$ cat src/rtl/uart_pkg.sv
// Shared constants, feeder state encoding and parity helper for the UART transmit path.
package uart_pkg;

    localparam int UART_DATA_W     = 8;
    localparam int UART_FRAME_BITS = 11;   // start + 8 data + parity + stop

    typedef enum logic [2:0] {
        IDLE = 3'd0,
        LOAD = 3'd1,
        SEND = 3'd2,
        WAIT = 3'd3,
        GAP  = 3'd4
    } feeder_state_t;

    // Even parity is the XOR of all data bits; odd parity is its complement.
    function automatic logic calc_parity(input logic [UART_DATA_W-1:0] data,
                                         input logic                   odd);
        return (^data) ^ odd;
    endfunction

endpackage

$ cat src/rtl/uart_tx_feeder_if.sv
// Bundle of the write-side and serializer-side signals of the transmit feeder.
// master: local write logic plus serializer; slave: the feeder itself.
interface uart_tx_feeder_if
    import uart_pkg::*;
#(
    parameter int DEPTH = 16
);
    localparam int LEVEL_W = $clog2(DEPTH) + 1;

    // Write side
    logic                   wr_en;
    logic [UART_DATA_W-1:0] wr_data;
    logic                   full;
    logic [LEVEL_W-1:0]     level;
    logic                   overflow;
    logic                   ovf_clr;

    // Serializer side
    logic [UART_DATA_W-1:0] tx_data;
    logic                   tx_parity;
    logic                   tx_send;
    logic                   tx_active;
    logic                   tx_done;

    modport master (
        output wr_en, wr_data, ovf_clr, tx_active, tx_done,
        input  full, level, overflow, tx_data, tx_parity, tx_send
    );

    modport slave (
        input  wr_en, wr_data, ovf_clr, tx_active, tx_done,
        output full, level, overflow, tx_data, tx_parity, tx_send
    );

endinterface

$ cat src/rtl/uart_sync_fifo.sv
// Single-clock FIFO holding bytes waiting for the serializer. The head entry is
// read combinationally so the consumer can register it on the pop edge; a
// write into an empty FIFO only becomes visible the following cycle.
module uart_sync_fifo
    import uart_pkg::*;
#(
    parameter int DEPTH = 16,
    parameter int WIDTH = UART_DATA_W
) (
    input  logic                     baud_clk,
    input  logic                     reset_n,
    input  logic                     wr,
    input  logic [WIDTH-1:0]         wr_data,
    input  logic                     rd,
    output logic [WIDTH-1:0]         rd_data,
    output logic                     full,
    output logic                     empty,
    output logic [$clog2(DEPTH):0]   level
);
    localparam int AW = $clog2(DEPTH);
    localparam int LW = AW + 1;

    logic [WIDTH-1:0] mem [DEPTH];
    logic [AW-1:0]    wr_ptr_reg;
    logic [AW-1:0]    rd_ptr_reg;
    logic [LW-1:0]    count_reg;
    logic             do_wr;
    logic             do_rd;

    assign full  = (count_reg == LW'(DEPTH));
    assign empty = (count_reg == '0);
    assign level = count_reg;

    // A pop in the same cycle frees a slot, so a write to a full FIFO still lands.
    assign do_rd = rd && !empty;
    assign do_wr = wr && (!full || do_rd);

    assign rd_data = mem[rd_ptr_reg];

    // Storage array; not reset, contents only meaningful between the pointers.
    always_ff @(posedge baud_clk) begin
        if (do_wr) begin
            mem[wr_ptr_reg] <= wr_data;
        end
    end

    // Pointers wrap naturally because DEPTH is a power of two; count tracks net change.
    always_ff @(posedge baud_clk or negedge reset_n) begin
        if (!reset_n) begin
            wr_ptr_reg <= '0;
            rd_ptr_reg <= '0;
            count_reg  <= '0;
        end else begin
            if (do_wr) begin
                wr_ptr_reg <= wr_ptr_reg + AW'(1);
            end
            if (do_rd) begin
                rd_ptr_reg <= rd_ptr_reg + AW'(1);
            end
            case ({do_wr, do_rd})
                2'b10:   count_reg <= count_reg + LW'(1);
                2'b01:   count_reg <= count_reg - LW'(1);
                default: count_reg <= count_reg;
            endcase
        end
    end

endmodule

$ cat src/rtl/uart_tx_feeder.sv
// Upstream stage of the UART transmitter: queues bytes, attaches parity and
// hands one byte at a time to the serializer with a send/active/done handshake.
module uart_tx_feeder
    import uart_pkg::*;
#(
    parameter int DEPTH      = 16,
    parameter int PARITY_ODD = 0,
    parameter int GAP_BITS   = 1
) (
    input  logic             baud_clk,
    input  logic             reset_n,
    uart_tx_feeder_if.slave  bus,
    output logic             busy,
    output logic             frame_sent
);
    localparam int   LEVEL_W  = $clog2(DEPTH) + 1;
    localparam logic PAR_ODD  = (PARITY_ODD != 0);
    localparam logic HAS_GAP  = (GAP_BITS > 0);
    localparam logic [3:0] GAP_LAST = 4'((GAP_BITS > 0) ? (GAP_BITS - 1) : 0);

    feeder_state_t          state_reg, state_next;
    logic [UART_DATA_W-1:0] tx_data_reg, tx_data_next;
    logic                   tx_parity_reg, tx_parity_next;
    logic                   tx_send_reg, tx_send_next;
    logic                   frame_sent_reg, frame_sent_next;
    logic [3:0]             gap_cnt_reg, gap_cnt_next;
    logic                   overflow_reg;
    logic                   pop;

    logic [UART_DATA_W-1:0] fifo_rd_data;
    logic                   fifo_full;
    logic                   fifo_empty;
    logic [LEVEL_W-1:0]     fifo_level;

    uart_sync_fifo #(
        .DEPTH (DEPTH),
        .WIDTH (UART_DATA_W)
    ) u_fifo (
        .baud_clk (baud_clk),
        .reset_n  (reset_n),
        .wr       (bus.wr_en),
        .wr_data  (bus.wr_data),
        .rd       (pop),
        .rd_data  (fifo_rd_data),
        .full     (fifo_full),
        .empty    (fifo_empty),
        .level    (fifo_level)
    );

    assign bus.full      = fifo_full;
    assign bus.level     = fifo_level;
    assign bus.overflow  = overflow_reg;
    assign bus.tx_data   = tx_data_reg;
    assign bus.tx_parity = tx_parity_reg;
    assign bus.tx_send   = tx_send_reg;
    assign busy          = (state_reg != IDLE);
    assign frame_sent    = frame_sent_reg;

    // State and registered outputs; reset drops send so the next send is a clean rising edge.
    always_ff @(posedge baud_clk or negedge reset_n) begin
        if (!reset_n) begin
            state_reg      <= IDLE;
            tx_data_reg    <= '0;
            tx_parity_reg  <= PAR_ODD;
            tx_send_reg    <= 1'b0;
            frame_sent_reg <= 1'b0;
            gap_cnt_reg    <= '0;
        end else begin
            state_reg      <= state_next;
            tx_data_reg    <= tx_data_next;
            tx_parity_reg  <= tx_parity_next;
            tx_send_reg    <= tx_send_next;
            frame_sent_reg <= frame_sent_next;
            gap_cnt_reg    <= gap_cnt_next;
        end
    end

    // Next-state logic; tx_data/tx_parity only move on a pop in IDLE.
    always_comb begin
        state_next      = state_reg;
        tx_data_next    = tx_data_reg;
        tx_parity_next  = tx_parity_reg;
        tx_send_next    = tx_send_reg;
        frame_sent_next = 1'b0;
        gap_cnt_next    = gap_cnt_reg;
        pop             = 1'b0;

        case (state_reg)
            IDLE: begin
                tx_send_next = 1'b0;
                if (!fifo_empty) begin
                    pop            = 1'b1;
                    tx_data_next   = fifo_rd_data;
                    tx_parity_next = calc_parity(fifo_rd_data, PAR_ODD);
                    state_next     = LOAD;
                end
            end
            LOAD: begin
                tx_send_next = 1'b1;
                state_next   = SEND;
            end
            SEND: begin
                // Only leaving SEND after active is seen means WAIT never acts on a stale done.
                if (bus.tx_active) begin
                    tx_send_next = 1'b0;
                    state_next   = WAIT;
                end
            end
            WAIT: begin
                if (!bus.tx_active && bus.tx_done) begin
                    frame_sent_next = 1'b1;
                    gap_cnt_next    = '0;
                    state_next      = HAS_GAP ? GAP : IDLE;
                end
            end
            GAP: begin
                if (gap_cnt_reg == GAP_LAST) begin
                    gap_cnt_next = '0;
                    state_next   = IDLE;
                end else begin
                    gap_cnt_next = gap_cnt_reg + 4'd1;
                end
            end
            default: begin
                state_next   = IDLE;
                tx_send_next = 1'b0;
            end
        endcase
    end

    // Sticky overflow on a dropped write; an explicit clear takes priority.
    always_ff @(posedge baud_clk or negedge reset_n) begin
        if (!reset_n) begin
            overflow_reg <= 1'b0;
        end else if (bus.ovf_clr) begin
            overflow_reg <= 1'b0;
        end else if (bus.wr_en && fifo_full && !pop) begin
            overflow_reg <= 1'b1;
        end
    end

endmodule

$ cat src/flat_wrapper.sv
// flat-port wrapper written by rule: the top's interface ports become plain ports
module uart_tx_feeder_flat import uart_pkg::*;
#(
    parameter int DEPTH      = 16,
    parameter int PARITY_ODD = 0,
    parameter int GAP_BITS   = 1
)
  (baud_clk, reset_n, busy, frame_sent, bus_wr_en, bus_wr_data, bus_ovf_clr, bus_tx_active, bus_tx_done, bus_full, bus_level, bus_overflow, bus_tx_data, bus_tx_parity, bus_tx_send);
  uart_tx_feeder_if #(.DEPTH(DEPTH)) bus_i ();
  input  logic baud_clk;
  input  logic reset_n;
  output logic busy;
  output logic frame_sent;
  input wire logic [$bits(bus_i.wr_en)-1:0] bus_wr_en;
  input wire logic [$bits(bus_i.wr_data)-1:0] bus_wr_data;
  input wire logic [$bits(bus_i.ovf_clr)-1:0] bus_ovf_clr;
  input wire logic [$bits(bus_i.tx_active)-1:0] bus_tx_active;
  input wire logic [$bits(bus_i.tx_done)-1:0] bus_tx_done;
  output wire logic [$bits(bus_i.full)-1:0] bus_full;
  output wire logic [$bits(bus_i.level)-1:0] bus_level;
  output wire logic [$bits(bus_i.overflow)-1:0] bus_overflow;
  output wire logic [$bits(bus_i.tx_data)-1:0] bus_tx_data;
  output wire logic [$bits(bus_i.tx_parity)-1:0] bus_tx_parity;
  output wire logic [$bits(bus_i.tx_send)-1:0] bus_tx_send;
  assign bus_i.wr_en = bus_wr_en;
  assign bus_i.wr_data = bus_wr_data;
  assign bus_i.ovf_clr = bus_ovf_clr;
  assign bus_i.tx_active = bus_tx_active;
  assign bus_i.tx_done = bus_tx_done;
  assign bus_full = bus_i.full;
  assign bus_level = bus_i.level;
  assign bus_overflow = bus_i.overflow;
  assign bus_tx_data = bus_i.tx_data;
  assign bus_tx_parity = bus_i.tx_parity;
  assign bus_tx_send = bus_i.tx_send;
  uart_tx_feeder #(.DEPTH(DEPTH), .PARITY_ODD(PARITY_ODD), .GAP_BITS(GAP_BITS)) u_core (.baud_clk(baud_clk), .reset_n(reset_n), .bus(bus_i), .busy(busy), .frame_sent(frame_sent));
endmodule
$ cat config.mk
export PLATFORM = ihp-sg13g2
export DESIGN_NAME = uart_tx_feeder_flat
export DESIGN_NICKNAME = d
export VERILOG_FILES = /design/src/rtl/uart_pkg.sv /design/src/rtl/uart_tx_feeder_if.sv /design/src/rtl/uart_sync_fifo.sv /design/src/rtl/uart_tx_feeder.sv /design/src/flat_wrapper.sv
export SDC_FILE = /design/constraint.sdc
export NUM_CORES = 1
export LEC_CHECK = 0
export BUFFER_PORTS_ARGS = -buffer_cell sg13g2_buf_4
export CAP_MARGIN = 20
export CORE_UTILIZATION = 27
export DETAILED_ROUTE_END_ITERATION = 6
export SETUP_SLACK_MARGIN = 0.3
export SLEW_MARGIN = 10
export SYNTH_ARGS = -nofsm -noshare
export SYNTH_HDL_FRONTEND = slang
export SYNTH_SLANG_ARGS = --single-unit
$ cat constraint.sdc
create_clock -name baud_clk -period 3.35 [get_ports baud_clk]
set_input_delay 0.5025 -clock baud_clk [delete_from_list [all_inputs] [get_ports baud_clk]]
set_output_delay 0.5025 -clock baud_clk [all_outputs]
set_load 0.02 [all_outputs]
== Yosys cells after proc, flatten, opt, wreduce, memory -nomap -nowiden ==
Memories as Yosys holds them, arrays and structs flattened.
Cells that the tools add are included.

* Register bits after elaboration: 32
* Memory bits (writable): 128
* Input port bits: 14
* Output and inout port bits: 19
* Logic and storage cells: 71
* Memories kept: 1

* Add/sub/neg operators: 5
* Eq/ne operators: 11
* Multiplexer cells: 19
* Bitwise gates (word level): 2
* Reductions and logical operators: 23

{| class="wikitable"
|+ Memory list
! memory !! depth !! bits a word !! rd ports !! clocked after memory_dff !! write ports !! RTL line !! RTL
|-
| u_core.u_fifo.mem || 16 || 8 || 1 || 0 || 1 || uart_sync_fifo.sv:23 || <nowiki>logic [WIDTH-1:0] mem [DEPTH];</nowiki>
|}

{| class="wikitable"
|+ Operators by type and width
! kind !! count
|-
| 3-bit one-hot mux with 5 select lines || 1
|-
| 4-bit by 1-bit adder with 4-bit output, second input constant || 3
|-
| 3-bit two-way mux || 4
|-
| 5-bit one-hot mux with 2 select lines || 1
|-
| 1-bit two-way mux || 9
|-
| 4-bit two-way mux || 2
|-
| 4-bit one-hot mux with 2 select lines || 1
|-
| 8-bit XOR reduction || 1
|-
| 3-bit by 2-bit equality test with 1-bit output, second input constant || 2
|-
| 2-bit AND reduction || 3
|-
| 2-bit nonzero test || 3
|-
| 5-bit by 1-bit adder with 5-bit output, second input constant || 1
|-
| 5-bit equality test, second input constant || 1
|-
| 1-bit logical AND || 5
|-
| 5-bit zero test || 1
|-
| 5-bit by 1-bit subtractor with 5-bit output, second input constant || 1
|-
| 1-bit zero test || 4
|-
| 4-bit zero test || 1
|-
| 2-bit by 1-bit != test with 1-bit output, second input constant || 2
|-
| 2-bit != test, second input constant || 2
|-
| 4-bit AND reduction || 1
|-
| 3-bit by 1-bit equality test with 1-bit output, second input constant || 1
|-
| 3-bit equality test, second input constant || 1
|-
| 3-bit zero test || 1
|-
| 7 further kinds || 8
|}

== Longest topological paths before layout ==
Gate-level depths: netlist of the first run.

* Depth after elaboration: 8
* Gate-level depth with buffers: 10
* Depth with buffers taken out: 8

== Modules after synthesis ==
Synthesis of the first run repeated with hierarchy kept, for this count alone.

* Cell total of the unflattened synthesis: 588
* Area, all modules: 14576.5 um2

{| class="wikitable"
|+ By module, submodules not included
! module !! instances !! cells an instance !! area each (um2) !! sequential area each (um2)
|-
| uart_sync_fifo || 1 || 510 || 12925.4 || 6907.4
|-
| uart_tx_feeder || 1 || 78 || 1651.1 || 930.8
|}

== Worst setup path before layout of the first run ==
Ideal clock, no wire load.

* Path type: reg2reg
* From: register u_core.u_fifo.count_reg[0], in the netlist u_core.u_fifo.level[0]
* To: memory u_core.u_fifo.mem[0][0] (netlist name)
* Library setup time: 0.122 ns
* Data arrival time: 1.257 ns
* Required time: 3.228 ns
* Slack: 1.971 ns
* Cell stages (with the launch flop): 10
* Buffers on the path: 2
* Clock period less this slack: 1.379 ns
* Path through: dfrbpq_1 -> buf_4 -> nor3_2 -> nand2b_2 -> nor2_2 -> a21o_1 -> or3_2 -> or3_1 -> buf_4 -> mux2_1

* Elaborated cells on any way between the ends: 11
* Classes of those cells: eq/ne: 1; mux: 4; reduce/logical: 6

{| class="wikitable"
|+ RTL lines
! item !! RTL line !! RTL
|-
| start: declaration || uart_sync_fifo.sv:26 || <nowiki>logic [LW-1:0] count_reg;</nowiki>
|-
| start signal: assignment || uart_sync_fifo.sv:61 || <nowiki>2'b10: count_reg <= count_reg + LW'(1);</nowiki>
|-
| start signal: assignment || uart_sync_fifo.sv:62 || <nowiki>2'b01: count_reg <= count_reg - LW'(1);</nowiki>
|-
| start signal: assignment || uart_sync_fifo.sv:63 || <nowiki>default: count_reg <= count_reg;</nowiki>
|-
| 5-bit equality test || uart_sync_fifo.sv:30 || <nowiki>assign full = (count_reg == LW'(DEPTH));</nowiki>
|-
| via bus_full || flat_wrapper.sv:19 || <nowiki>output wire logic [$bits(bus_i.full)-1:0] bus_full;</nowiki>
|-
| 1-bit zero test || uart_sync_fifo.sv:36 || <nowiki>assign do_wr = wr && (!full || do_rd);</nowiki>
|-
| 1-bit logical OR || uart_sync_fifo.sv:36 ||
|-
| 1-bit logical AND || uart_sync_fifo.sv:36 ||
|-
| 1-bit two-way mux || uart_sync_fifo.sv:42 || <nowiki>if (do_wr) begin</nowiki>
|-
| 1-bit two-way mux (implied by the code) || uart_sync_fifo.sv:43 || <nowiki>mem[wr_ptr_reg] <= wr_data;</nowiki>
|-
| end: declaration || uart_sync_fifo.sv:23 ||
|}

The timed path passes the listed nets, and every way through them passes these cells.

== Worst setup path after layout of the first run ==
* From: register u_core.u_fifo.rd_ptr_reg[2]
* To: register u_core.tx_parity_reg, in the netlist u_core.bus.tx_parity

* Cells in the longest elaborated chain, start to end: 2

{| class="wikitable"
|+ RTL lines
! item !! RTL line !! RTL
|-
| start: declaration || uart_sync_fifo.sv:25 || <nowiki>logic [AW-1:0] rd_ptr_reg;</nowiki>
|-
| start signal: assignment || uart_sync_fifo.sv:58 || <nowiki>rd_ptr_reg <= rd_ptr_reg + AW'(1);</nowiki>
|-
| memory read 16 x 8 bit || -- ||
|-
| 8-bit XOR reduction || uart_pkg.sv:18 || <nowiki>return (^data) ^ odd;</nowiki>
|-
| end signal: assignment || uart_tx_feeder.sv:71 || <nowiki>tx_parity_reg <= tx_parity_next;</nowiki>
|-
| end: declaration || uart_tx_feeder.sv:23 || <nowiki>logic tx_parity_reg, tx_parity_next;</nowiki>
|}

Every way passes these cells.
A chain may end at the register's enable or synchronous reset.

==> results of run 1 <==
## final timing paths
kind	from	endpoint	slack (ns)
worst min register to register	u_core.bus.overflow$_DFFE_PN0P_	u_core.bus.overflow$_DFFE_PN0P_	0.29
min in group asynchronous	reset_n	u_core.gap_cnt_reg[0]$_DFFE_PN0P_	0.33
max in group asynchronous	reset_n	u_core.bus.tx_parity$_DFFE_PN0P_	2.29
worst max-delay path	u_core.u_fifo.rd_ptr_reg[2]$_DFFE_PN0P_	u_core.bus.tx_parity$_DFFE_PN0P_	1.30
worst min-delay path	bus_ovf_clr	u_core.bus.overflow$_DFFE_PN0P_	0.25
worst max register to register	u_core.u_fifo.rd_ptr_reg[2]$_DFFE_PN0P_	u_core.bus.tx_parity$_DFFE_PN0P_	1.30
## metrics by stage
stage	setup WS [ns]	area [um2]
CTS	1.253	16200
global placement	1.194	14690
global route	1.072	16200
finish	1.295	16200
detailed placement	1.185	14690
floorplan	1.971	14630
## cell usage after synthesis
cell type	n	area (um2)
sg13g2_nand2_1	15	108.9
sg13g2_and2_1	9	81.65
sg13g2_buf_8	6	141.5
sg13g2_nor2_2	3	32.66
sg13g2_and3_1	3	38.10
sg13g2_or3_2	1	14.52
sg13g2_buf_4	7	101.6
sg13g2_o21ai_1	18	163.3
sg13g2_a21o_1	2	25.40
sg13g2_nand3_1	7	63.50
sg13g2_buf_1	19	137.9
sg13g2_mux4_1	34	1295
sg13g2_or2_1	2	18.14
sg13g2_xnor2_1	15	217.7
sg13g2_mux2_2	1	19.96
sg13g2_nor2_1	21	152.4
sg13g2_nor3_1	6	54.43
sg13g2_tiehi	1	7.258
sg13g2_nand2b_1	3	27.22
sg13g2_nor2b_1	4	36.29
sg13g2_nand2b_2	1	14.52
sg13g2_nand4_1	1	10.89
sg13g2_buf_16	3	136.1
sg13g2_inv_1	8	43.55
sg13g2_a21oi_2	1	14.52
sg13g2_xor2_1	5	72.58
sg13g2_a221oi_1	2	29.03
sg13g2_dfrbpq_1	160	7838
sg13g2_or2_2	2	21.77
sg13g2_nand3b_1	1	12.70
sg13g2_a22oi_1	11	119.3
sg13g2_nor3_2	3	48.99
sg13g2_a21oi_1	4	36.29
sg13g2_buf_2	17	154.2
sg13g2_mux2_1	132	2395
sg13g2_or3_1	1	12.70
sg13g2_inv_2	1	7.258
## routing by layer
| metal | vias up | share of wire, % |
|---|---|---|
| Metal5 | - | 0 |
| Metal4 | 0 | 0.57 |
| Metal3 | 31 | 46 |
| Metal2 | 1980 | 53 |
| Metal1 | 2317 | - |
## critical path, delay by kind of cell, from the launching register on
kind / cells / cell delay (ns)
flip-flops: 1 / 0.32
AND/OR/NAND/NOR: 1 / 0.18
buffers and inverters: 2 / 0.62
XOR/XNOR: 3 / 0.42
multiplexers: 1 / 0.20
AO/OA/AOI/OAI: 2 / 0.19
## power breakdown
part	internal, mW	switching [mW]	total [mW]
combinational	1.30	0.850	2.15
sequential	3.82	0.387	4.21
clock	1.41	0.631	2.05
total	6.53	1.87	8.40
## logic make-up (layout without fill, tap and decap cells)
logic type                Yosys count  in the layout  share of synthesized area (%)
muxes                             167            167                          27.07
DFF                               160            160                          57.19
and+or+nand+nor                    83             83                          5.467
buffers and inverters              61            127                          5.269
AOI/OAI and AO/OA                  38             38                          2.830
xor gates and xnor gates           20             20                          2.118
other                               1            128                        0.05295
## layout make-up
cell class                      count  area, um2
Clock buffer                       49       1504
Fill cell                        3121      33900
Inverter                            9      50.80
Multi-Input combinational cell    308       5138
Sequential cell                   160       7838
Tie cell                          128      929.0
Timing Repair Buffer               69      734.8
==> results.json, run 1 <==
{
  "routabilityCongestion": 0.4799,
  "p_total_mw": 8.403,
  "cts_setup_buffers": 0,
  "layout_nets": 739,
  "timing.reg2reg.worst_path_depth": 9,
  "antenna_found_initial": 0,
  "min_clock_period_post_route_ns": 2.055,
  "grt_pass1_vias": 4735,
  "cells_along_the_critical_path": "buf_1, buf_1, mux4_1, a22oi_1, and2_1, xnor2_1, xnor2_1, xnor2_1, o21ai_1",
  "routedWlPerCell_um": 32.31,
  "cp-start-kind": "flip-flop",
  "setup_viol": 0,
  "most-common-layout-cells": "160 x sg13g2_dfrbpq_1, 132 x sg13g2_mux2_1, 128 x sg13g2_tiehi",
  "hpwlAfterDp_um": 16150,
  "drv_fanout": 1,
  "use_metal4_pct": 0,
  "global_route.usage.metal3_pct": 7.804,
  "portBuffers": 32,
  "grt.busiest_layer": "Metal2",
  "fp.dieH_um": 260.3,
  "share_of_layout_cells_above_drive_strength_1_pct": 13.14,
  "synthesis.area_um2": 13710,
  "route.layer.metal2.wl_um": 12400,
  "cpPeakStageDelay_ns": 0.32,
  "failing_checks": "max-fanout violations",
  "die_w_um": 260.3,
  "worstPathMaxFanout": 8,
  "power.density_nw_per_um2": 518.9,
  "timing_worst_slew_pin_value_ns": 0.8997,
  "setup_total_negative_slack_ns": 0,
  "max_slew_margin_pct": 64.12,
  "initial_utilization_pct": 27.36,
  "routing_usage_on_metal2_pct": 11.22,
  "syn_area_per_cell_um2": 25.86,
  "coreArea_um2": 50100,
  "cts_hold_repair.buffers": 0,
  "cap_viol_max_count": 0,
  "metal3_length_um": 10830,
  "antennaDiodeCount": 0,
  "cts_bufs_inserted": 49,
  "grt_start_max_net_pins": 17,
  "grt_setup_unrepaired": "false",
  "cp_data_required_time_ns": 3.59,
  "gr-total-overflow": 0,
  "hold-worst-slack_ns": 0.2543,
  "detailed_route_via_count": 4328,
  "status": "finished with violations",
  "dieArea_um2": 67760,
  "synth-seq-cells": 160,
  "ir_worst_vdd_v": 0.003024,
  "critPathKind": "flip-flop to flip-flop",
  "tritoncts": "built",
  "postRouteAntennaNets": 0,
  "slowest_stage": "sg13g2_dfrbpq_1",
  "synthToLayoutAreaGrowth_pct": 18.16,
  "first_pass_iters": 4,
  "clock_latency_ns": 0.37,
  "dp.cells": 674,
  "post_drt_via_cell_ratio": 5.986,
  "critical_path_arrival_ns": 2.30,
  "clk_pin_slew_worst_paths_ns": 0.02,
  "yosys.cell_types.count": 37,
  "finalCoreUtilization_pct": 32.33,
  "grt_util_all_layers_pct": 4.675,
  "synth_sequential_area_ratio_pct": 57.19,
  "cts_num_sinks": 160,
  "sum_of_metal4_wire_segment_lengths_after_detailed_routing_um": 133,
  "yosys_warnings": 1,
  "timing.hold.worst_path_depth": 2,
  "setup_clock_skew_after_layout_ns": 0.01365,
  "clock_tree.buffer_depth": 3,
  "grt_pass1_wl_um": 35450,
  "htree_num_levels": 5,
  "row_count": 59,
  "hold_path.class": "primary input to flip-flop",
  "layout_commonest_cell": "sg13g2_dfrbpq_1",
  "finalCritPeriodShare_pct": 61.33,
  "drt_wl_total_um": 23360,
  "maxSlewViolCount": 0,
  "leakagePower_nw": 2233,
  "violation_count_after_the_first_detailed_routing_iteration": 173,
  "max_ffs_per_register": 128,
  "critical-path-top-cell-by-count": "sg13g2_xnor2_1",
  "post_synth_inst_count": 530,
  "achievable-frequency_mhz": 486.7,
  "end_kind": "flip-flop",
  "finalHoldViolations": 0,
  "num_io_pins": 33,
  "final_cell_count_no_fill": 723,
  "post_cts_resized": 0,
  "drc": 0,
  "taps": 0,
  "cts_root_buf": "sg13g2_buf_8"
}
Note: power is estimated with default switching activity, not from simulation.
==> run 2, diff against run 1 <==
ABC_AREA = 1   (was not set)
clock period = 1.76 ns   (was 3.35 ns; I/O delays follow)
==> results.json, run 2 <==
{
  "status": "finished with violations",
  "failing_checks": "max-fanout violations",
  "max_ffs_per_register": 128,
  "worstPathMaxFanout": 7,
  "worst_path_dominant_cell_family": "simple AND/OR/NAND/NOR gates",
  "dieArea_um2": 73420,
  "hold-worst-slack_ns": 0.09224,
  "route.layer.metal2.wl_um": 15690,
  "first_pass_iters": 6,
  "fp.dieH_um": 271.0,
  "synth_sequential_area_ratio_pct": 52.14,
  "antennaDiodeCount": 0,
  "finalHoldViolations": 0,
  "slowest_stage": "sg13g2_dfrbpq_2",
  "gr-total-overflow": 0,
  "drc": 0,
  "timing_worst_slew_pin_value_ns": 0.3526,
  "portBuffers": 32,
  "ys_top_cells_by_count": "250 x sg13g2_nand2_1, 160 x sg13g2_dfrbpq_1, 137 x sg13g2_o21ai_1",
  "routedWlPerCell_um": 23.65,
  "cts_root_buf": "sg13g2_buf_8",
  "yosysTopAreaCell": "sg13g2_dfrbpq_1",
  "cpPeakStageDelay_ns": 0.23,
  "hold_path.class": "primary input to async pin",
  "setup_total_negative_slack_ns": 0,
  "antenna_found_initial": 0,
  "synthTopCellsByArea": "sg13g2_dfrbpq_1 52%, sg13g2_nand2_1 12%, sg13g2_o21ai_1 8.3%",
  "critPathKind": "flip-flop to flip-flop",
  "sum_of_metal4_wire_segment_lengths_after_detailed_routing_um": 1157,
  "row_count": 62,
  "worst-path-stages": 15,
  "tritoncts": "built",
  "violation_count_after_the_first_detailed_routing_iteration": 378,
  "die_w_um": 271.0,
  "end_kind": "flip-flop",
  "leakagePower_nw": 2380,
  "synthToLayoutAreaGrowth_pct": 27.36,
  "coreArea_um2": 55230,
  "grt_pass1_vias": 6912,
  "clock_tree.buffer_depth": 3,
  "layout_commonest_cell": "sg13g2_nand2_1",
  "metal3_length_um": 13810,
  "synthesis.area_um2": 15030,
  "synthDominantCellAreaShare_pct": 52.14,
  "power.density_nw_per_um2": 946.2,
  "hpwlAfterDp_um": 22530,
  "synth-seq-cells": 160,
  "clock_latency_ns": 0.38,
  "detailed_route_via_count": 7205,
  "placed_cell_area_um2": 16360,
  "yosys_warnings": 1,
  "postSynth.topFlopCell": "sg13g2_dfrbpq_1",
  "drv_fanout": 1,
  "ir_worst_vdd_v": 0.02197,
  "finish.instance_area_um2": 19150,
  "taps": 0,
  "min_clock_period_post_route_ns": 1.487,
  "timing.reg2reg.worst_path_depth": 15,
  "cp-start-kind": "flip-flop",
  "share_of_layout_cells_above_drive_strength_1_pct": 18.44,
  "cells_along_the_critical_path": "buf_2, nand2_2, inv_4, buf_8, buf_1, nand2_1, nand3_1, nand3_1, nand2_2, nand2_2, nand2_2, xor2_1, nand2_1, nand3_1, nand2_1",
  "max_slew_margin_pct": 85.94,
  "achievable-frequency_mhz": 672.6,
  "grt_pass1_wl_um": 45590,
  "syn_area_per_cell_um2": 15.45,
  "post_synth_inst_count": 973,
  "most-common-layout-cells": "234 x sg13g2_nand2_1, 155 x sg13g2_dfrbpq_1, 137 x sg13g2_o21ai_1",
  "maxSlewViolCount": 0,
  "yosys.cell_types.count": 34,
  "grt_util_all_layers_pct": 5.358,
  "setup_viol": 0,
  "routabilityCongestion": 0.4552,
  "drt_wl_total_um": 30650,
  "timing.critical_path.buf_inv": 4,
  "p_total_mw": 18.11,
  "num_io_pins": 33,
  "post_drt_via_cell_ratio": 5.559,
  "htree_num_levels": 5,
  "layout_nets": 1312,
  "yosys.cell_count.top_type": "sg13g2_nand2_1",
  "cts_bufs_inserted": 49,
  "cap_viol_max_count": 0,
  "cts_num_sinks": 160,
  "initial_utilization_pct": 27.22,
  "grt_start_max_net_pins": 17,
  "finalCritPeriodShare_pct": 84.48,
  "critical_path_arrival_ns": 1.75,
  "postRouteAntennaNets": 0,
  "critical-path-top-cell-by-count": "sg13g2_nand2_2",
  "clk_pin_slew_worst_paths_ns": 0.03,
  "grt_setup_unrepaired": "true",
  "setup_clock_skew_after_layout_ns": 0.006747,
  "cp_data_required_time_ns": 2.02
}
==> run 2: cell count changes in the layout (fill, tap and decap cells not counted), moves of 22 or more <==
cell and change:
sg13g2_nand3_1 +86, sg13g2_buf_4 +22, sg13g2_buf_2 +33, sg13g2_buf_8 +23
sg13g2_buf_1 +62, sg13g2_o21ai_1 +119, sg13g2_mux4_1 -34, sg13g2_nand2b_1 +36
sg13g2_mux2_1 -131, sg13g2_nand2_1 +219, sg13g2_inv_1 +51, sg13g2_nand2_2 +26
sg13g2_a21oi_1 +37
==> run 2: through the flow <==
step                      worst slack (ns)  util (%)  cells
after floorplan                     0.4602         -   1100
after global placement              0.1176     29.63   1173
after detailed placement            0.1000     29.63   1173
after CTS                           0.2407     32.70   1235
after global routing                0.1786     34.66   1296
final                               0.2732     34.66   1296
==> run 2: layout make-up <==
type / count / area (um2)
Timing Repair Buffer: 213 / 2498
Inverter: 68 / 419.1
Tie cell: 128 / 929.0
Sequential cell: 160 / 7847
Fill cell: 3554 / 36090
Clock buffer: 49 / 1504
Multi-Input combinational cell: 678 / 5948
==> run 2: path summary, 6_finish.rpt <==
path / start / to / slack, ns
worst min register to register: u_core.u_fifo.mem[5][4]$_DFFE_PP_ / u_core.u_fifo.mem[5][4]$_DFFE_PP_ / 0.29
worst min-delay path: reset_n / u_core.u_fifo.level[4]$_DFFE_PN0P_ / 0.09
worst max-delay path: u_core.u_fifo.rd_ptr_reg[1]$_DFFE_PN0P_ / u_core.bus.tx_parity$_DFFE_PN0P_ / 0.27
worst max register to register: u_core.u_fifo.rd_ptr_reg[1]$_DFFE_PN0P_ / u_core.bus.tx_parity$_DFFE_PN0P_ / 0.27
max in group asynchronous: reset_n / u_core.u_fifo.rd_ptr_reg[0]$_DFFE_PN0P_ / 1.34
min in group baud_clk: bus_wr_en / u_core.bus.overflow$_DFFE_PN0P_ / 0.09
==> run 2: cells by family after synthesis <==
logic type,synth area share (%)
other,0.04828
AO/OA/AOI/OAI,11.27
buffers and inverters,9.028
XOR/XNOR,1.448
multiplexers,0.1207
AND/OR/NAND/NOR,25.94
flip-flops,52.14
==> run 2: metal layers <==
layer | part of all wire, % | up-vias | track usage [%]
Metal2 | 51 | 3251 | 12.55
Metal3 | 45 | 164 | 8.988
Metal4 | 3.8 | 2 | 0.2280
Metal1 | - | 3788 | -
Metal5 | 0 | - | 0
==> run 2: where the power goes <==
group / internal, mW / switching (mW) / total (mW)
clock network: 2.69 / 1.22 / 3.92
registers: 7.24 / 0.649 / 7.88
logic: 2.88 / 3.43 / 6.31
==> run 2: what timing repair did <==
item / in CTS / in global routing
gates resized for setup: 16 / 111
pin swaps: 4 / 45
hold buffers: 1 / 0
gates cloned: 0 / 0
setup endpoints to repair: 61 / 121
setup buffers: 12 / 61
endpoints found under the hold margin: 1 / 0
==> run 2: worst reg2reg max path: cells and delay by family, from the launching register on <==
| family | cells | stage delay, ns |
|---|---|---|
| xor+xnor | 1 | 0.10 |
| buf+inv | 4 | 0.34 |
| flops | 1 | 0.23 |
| simple gates | 10 | 0.69 |
==> run 3, diff against run 2 <==
clock period = 1.2 ns   (was 1.76 ns; I/O delays follow)
==> results.json, run 3 (same netlist as run 2, synthesis figures left out) <==
{
  "antennaDiodeCount": 0,
  "worst_hold_path.endpoint": "u_core.u_fifo.mem[9][1]$_DFFE_PP_",
  "tritoncts": "built",
  "leakagePower_nw": 2304,
  "power.density_nw_per_um2": 1364,
  "combined_area_of_the_multi_input_logic_cells_um2": 6252,
  "grt_pass1_wl_um": 49100,
  "timing.hold.worst_path_depth": 3,
  "timing.reg2reg.worst_path_depth": 14,
  "startpoint_of_the_worst_register_to_register_path": "u_core.u_fifo.rd_ptr_reg[0]$_DFFE_PN0P_",
  "initial_utilization_pct": 27.22,
  "ir_worst_vdd_v": 0.03940,
  "htree_num_levels": 5,
  "cts_bufs_inserted": 49,
  "setup_clock_skew_after_layout_ns": 0.01164,
  "grt_setup_unrepaired": "true",
  "fp.dieH_um": 271.0,
  "min_clock_period_post_route_ns": 1.440,
  "postRouteAntennaNets": 0,
  "routabilityCongestion": 0.4607,
  "finalCoreUtilization_pct": 38.52,
  "hpwlAfterDp_um": 23710,
  "drc": 0,
  "grt_util_all_layers_pct": 5.789,
  "cap_viol_max_count": 0,
  "cp_data_required_time_ns": 1.46,
  "drt_wl_total_um": 32560,
  "grt_start_max_net_pins": 17,
  "antenna_found_initial": 0,
  "achievable-frequency_mhz": 694.4,
  "coreArea_um2": 55230,
  "cts_root_buf": "sg13g2_buf_8",
  "number_of_filler_instances_in_the_final_layout": 3401,
  "portBuffers": 32,
  "post_drt_via_cell_ratio": 5.428,
  "place_worst_setup_slack_ns": -0.3219,
  "setup_viol": 143,
  "critPathKind": "flip-flop to flip-flop",
  "clk_pin_slew_worst_paths_ns": 0.02,
  "failing_checks": "max-fanout violations, negative setup slack",
  "synthToLayoutAreaGrowth_pct": 41.52,
  "most-common-layout-cells": "185 x sg13g2_nand2_1, 142 x sg13g2_dfrbpq_1, 137 x sg13g2_o21ai_1",
  "gr-total-overflow": 0,
  "maxSlewViolCount": 0,
  "row_count": 62,
  "taps": 0,
  "dieArea_um2": 73420,
  "timing_worst_slew_pin_value_ns": 0.3277,
  "clock_tree.buffer_depth": 3,
  "max_ffs_per_register": 128,
  "num_io_pins": 33,
  "grt_pass1_vias": 7414,
  "hp-start": "bus_wr_data[1]",
  "first_pass_iters": 6,
  "finalHoldViolations": 0,
  "drv_fanout": 1,
  "clock_latency_ns": 0.38,
  "violation_count_after_the_first_detailed_routing_iteration": 347,
  "critical_path_arrival_ns": 1.70,
  "timing.reg2reg.setup_slack_ns": -0.24,
  "finalCritPeriodShare_pct": 120.0,
  "end_kind": "flip-flop",
  "post-route-worst-setup-slack_ns": -0.2401,
  "routedWlPerCell_um": 24.26,
  "hold-worst-slack_ns": 0.06924,
  "layout_nets": 1357,
  "regToRegEndpoint": "u_core.bus.tx_parity$_DFFE_PN0P_",
  "cts_num_sinks": 160,
  "hold_path.class": "primary input to flip-flop",
  "seqCellArea_um2": 7871,
  "detailed_route_via_count": 7284,
  "share_of_layout_cells_above_drive_strength_1_pct": 29.06,
  "worstPathMaxFanout": 8,
  "setup_total_negative_slack_ns": -11.62,
  "cp-start-kind": "flip-flop",
  "status": "finished with violations",
  "die_w_um": 271.0,
  "layout_commonest_cell": "sg13g2_nand2_1",
  "max_slew_margin_pct": 86.93
}
## run 3: cell count changes in the layout (fill, tap and decap cells not counted), sizes merged
| cell | change |
|---|---|
| dlygate4sd3 | +4 |
| buf | +42 |
## run 3: cell type report
class | instances | area share, %
sequential | 160 | 37.00
timing repair buffer | 258 | 20.05
clock buffer | 50 | 7.105
inverter | 68 | 2.090
multi-input combinational | 678 | 29.39
tie | 128 | 4.367
## run 3: worst max-delay path by stage
stage,startpoint,end,slack [ns],cells after the start
2_1_floorplan,u_core.u_fifo.level[0]$_DFFE_PN0P_,u_core.u_fifo.mem[7][7]$_DFFE_PP_,-0.05,10
3_3_place_gp,u_core.u_fifo.rd_ptr_reg[1]$_DFFE_PN0P_,u_core.bus.tx_parity$_DFFE_PN0P_,-0.31,13
3_5_place_dp,u_core.u_fifo.rd_ptr_reg[1]$_DFFE_PN0P_,u_core.bus.tx_parity$_DFFE_PN0P_,-0.32,12
4_1_cts,u_core.u_fifo.rd_ptr_reg[0]$_DFFE_PN0P_,u_core.bus.tx_parity$_DFFE_PN0P_,-0.21,15
5_1_grt,u_core.u_fifo.rd_ptr_reg[0]$_DFFE_PN0P_,u_core.bus.tx_parity$_DFFE_PN0P_,-0.31,15
6_report,u_core.u_fifo.rd_ptr_reg[0]$_DFFE_PN0P_,u_core.bus.tx_parity$_DFFE_PN0P_,-0.24,14
## run 3: what timing repair did
item                       in CTS  in global routing
hold endpoints to repair        8                  0
setup endpoints to repair     166                178
pin swaps                      41                 40
hold buffers                    5                  0
setup buffers                  36                 15
resized for setup             132                 72
## run 3: metal layers
metal	vias up	GRT usage, %	routed length [um]
Metal1	3891	-	-
Metal2	3245	13.52	16910
Metal3	148	9.732	14580
Metal4	0	0.2689	1071
Metal5	-	0	0
## run 3: worst max-delay path: stages, from the launching register on
cell	delay, ns
sg13g2_dfrbpq_2	0.21
sg13g2_buf_16	0.09
sg13g2_buf_16	0.07
sg13g2_buf_1	0.10
sg13g2_nand2b_1	0.07
sg13g2_nand3_1	0.08
sg13g2_nand3_1	0.15
sg13g2_nor2b_2	0.13
sg13g2_nor2_2	0.06
sg13g2_nand2_1	0.08
sg13g2_nand2_2	0.05
sg13g2_xor2_1	0.10
sg13g2_nand2_1	0.05
sg13g2_nand3_1	0.04
sg13g2_nand2_1	0.04
## run 3: power by group
part / internal [mW] / switching, mW / total, mW
combinational: 6.00 / 5.51 / 11.5
sequential: 10.7 / 1.08 / 11.7
clock: 3.96 / 1.81 / 5.77
total: 20.6 / 8.39 / 29.0
## run 3: per-stage QoR
stage / power (mW) / cells / area [um2]
2_1_floorplan: 17.63 / 1100 / 16310
6_report: 29.02 / 1342 / 21270
4_1_cts: 28.12 / 1327 / 20630
5_1_grt: 30.52 / 1342 / 21270
3_5_place_dp: 20.74 / 1236 / 17800
3_3_place_gp: 20.62 / 1236 / 17800
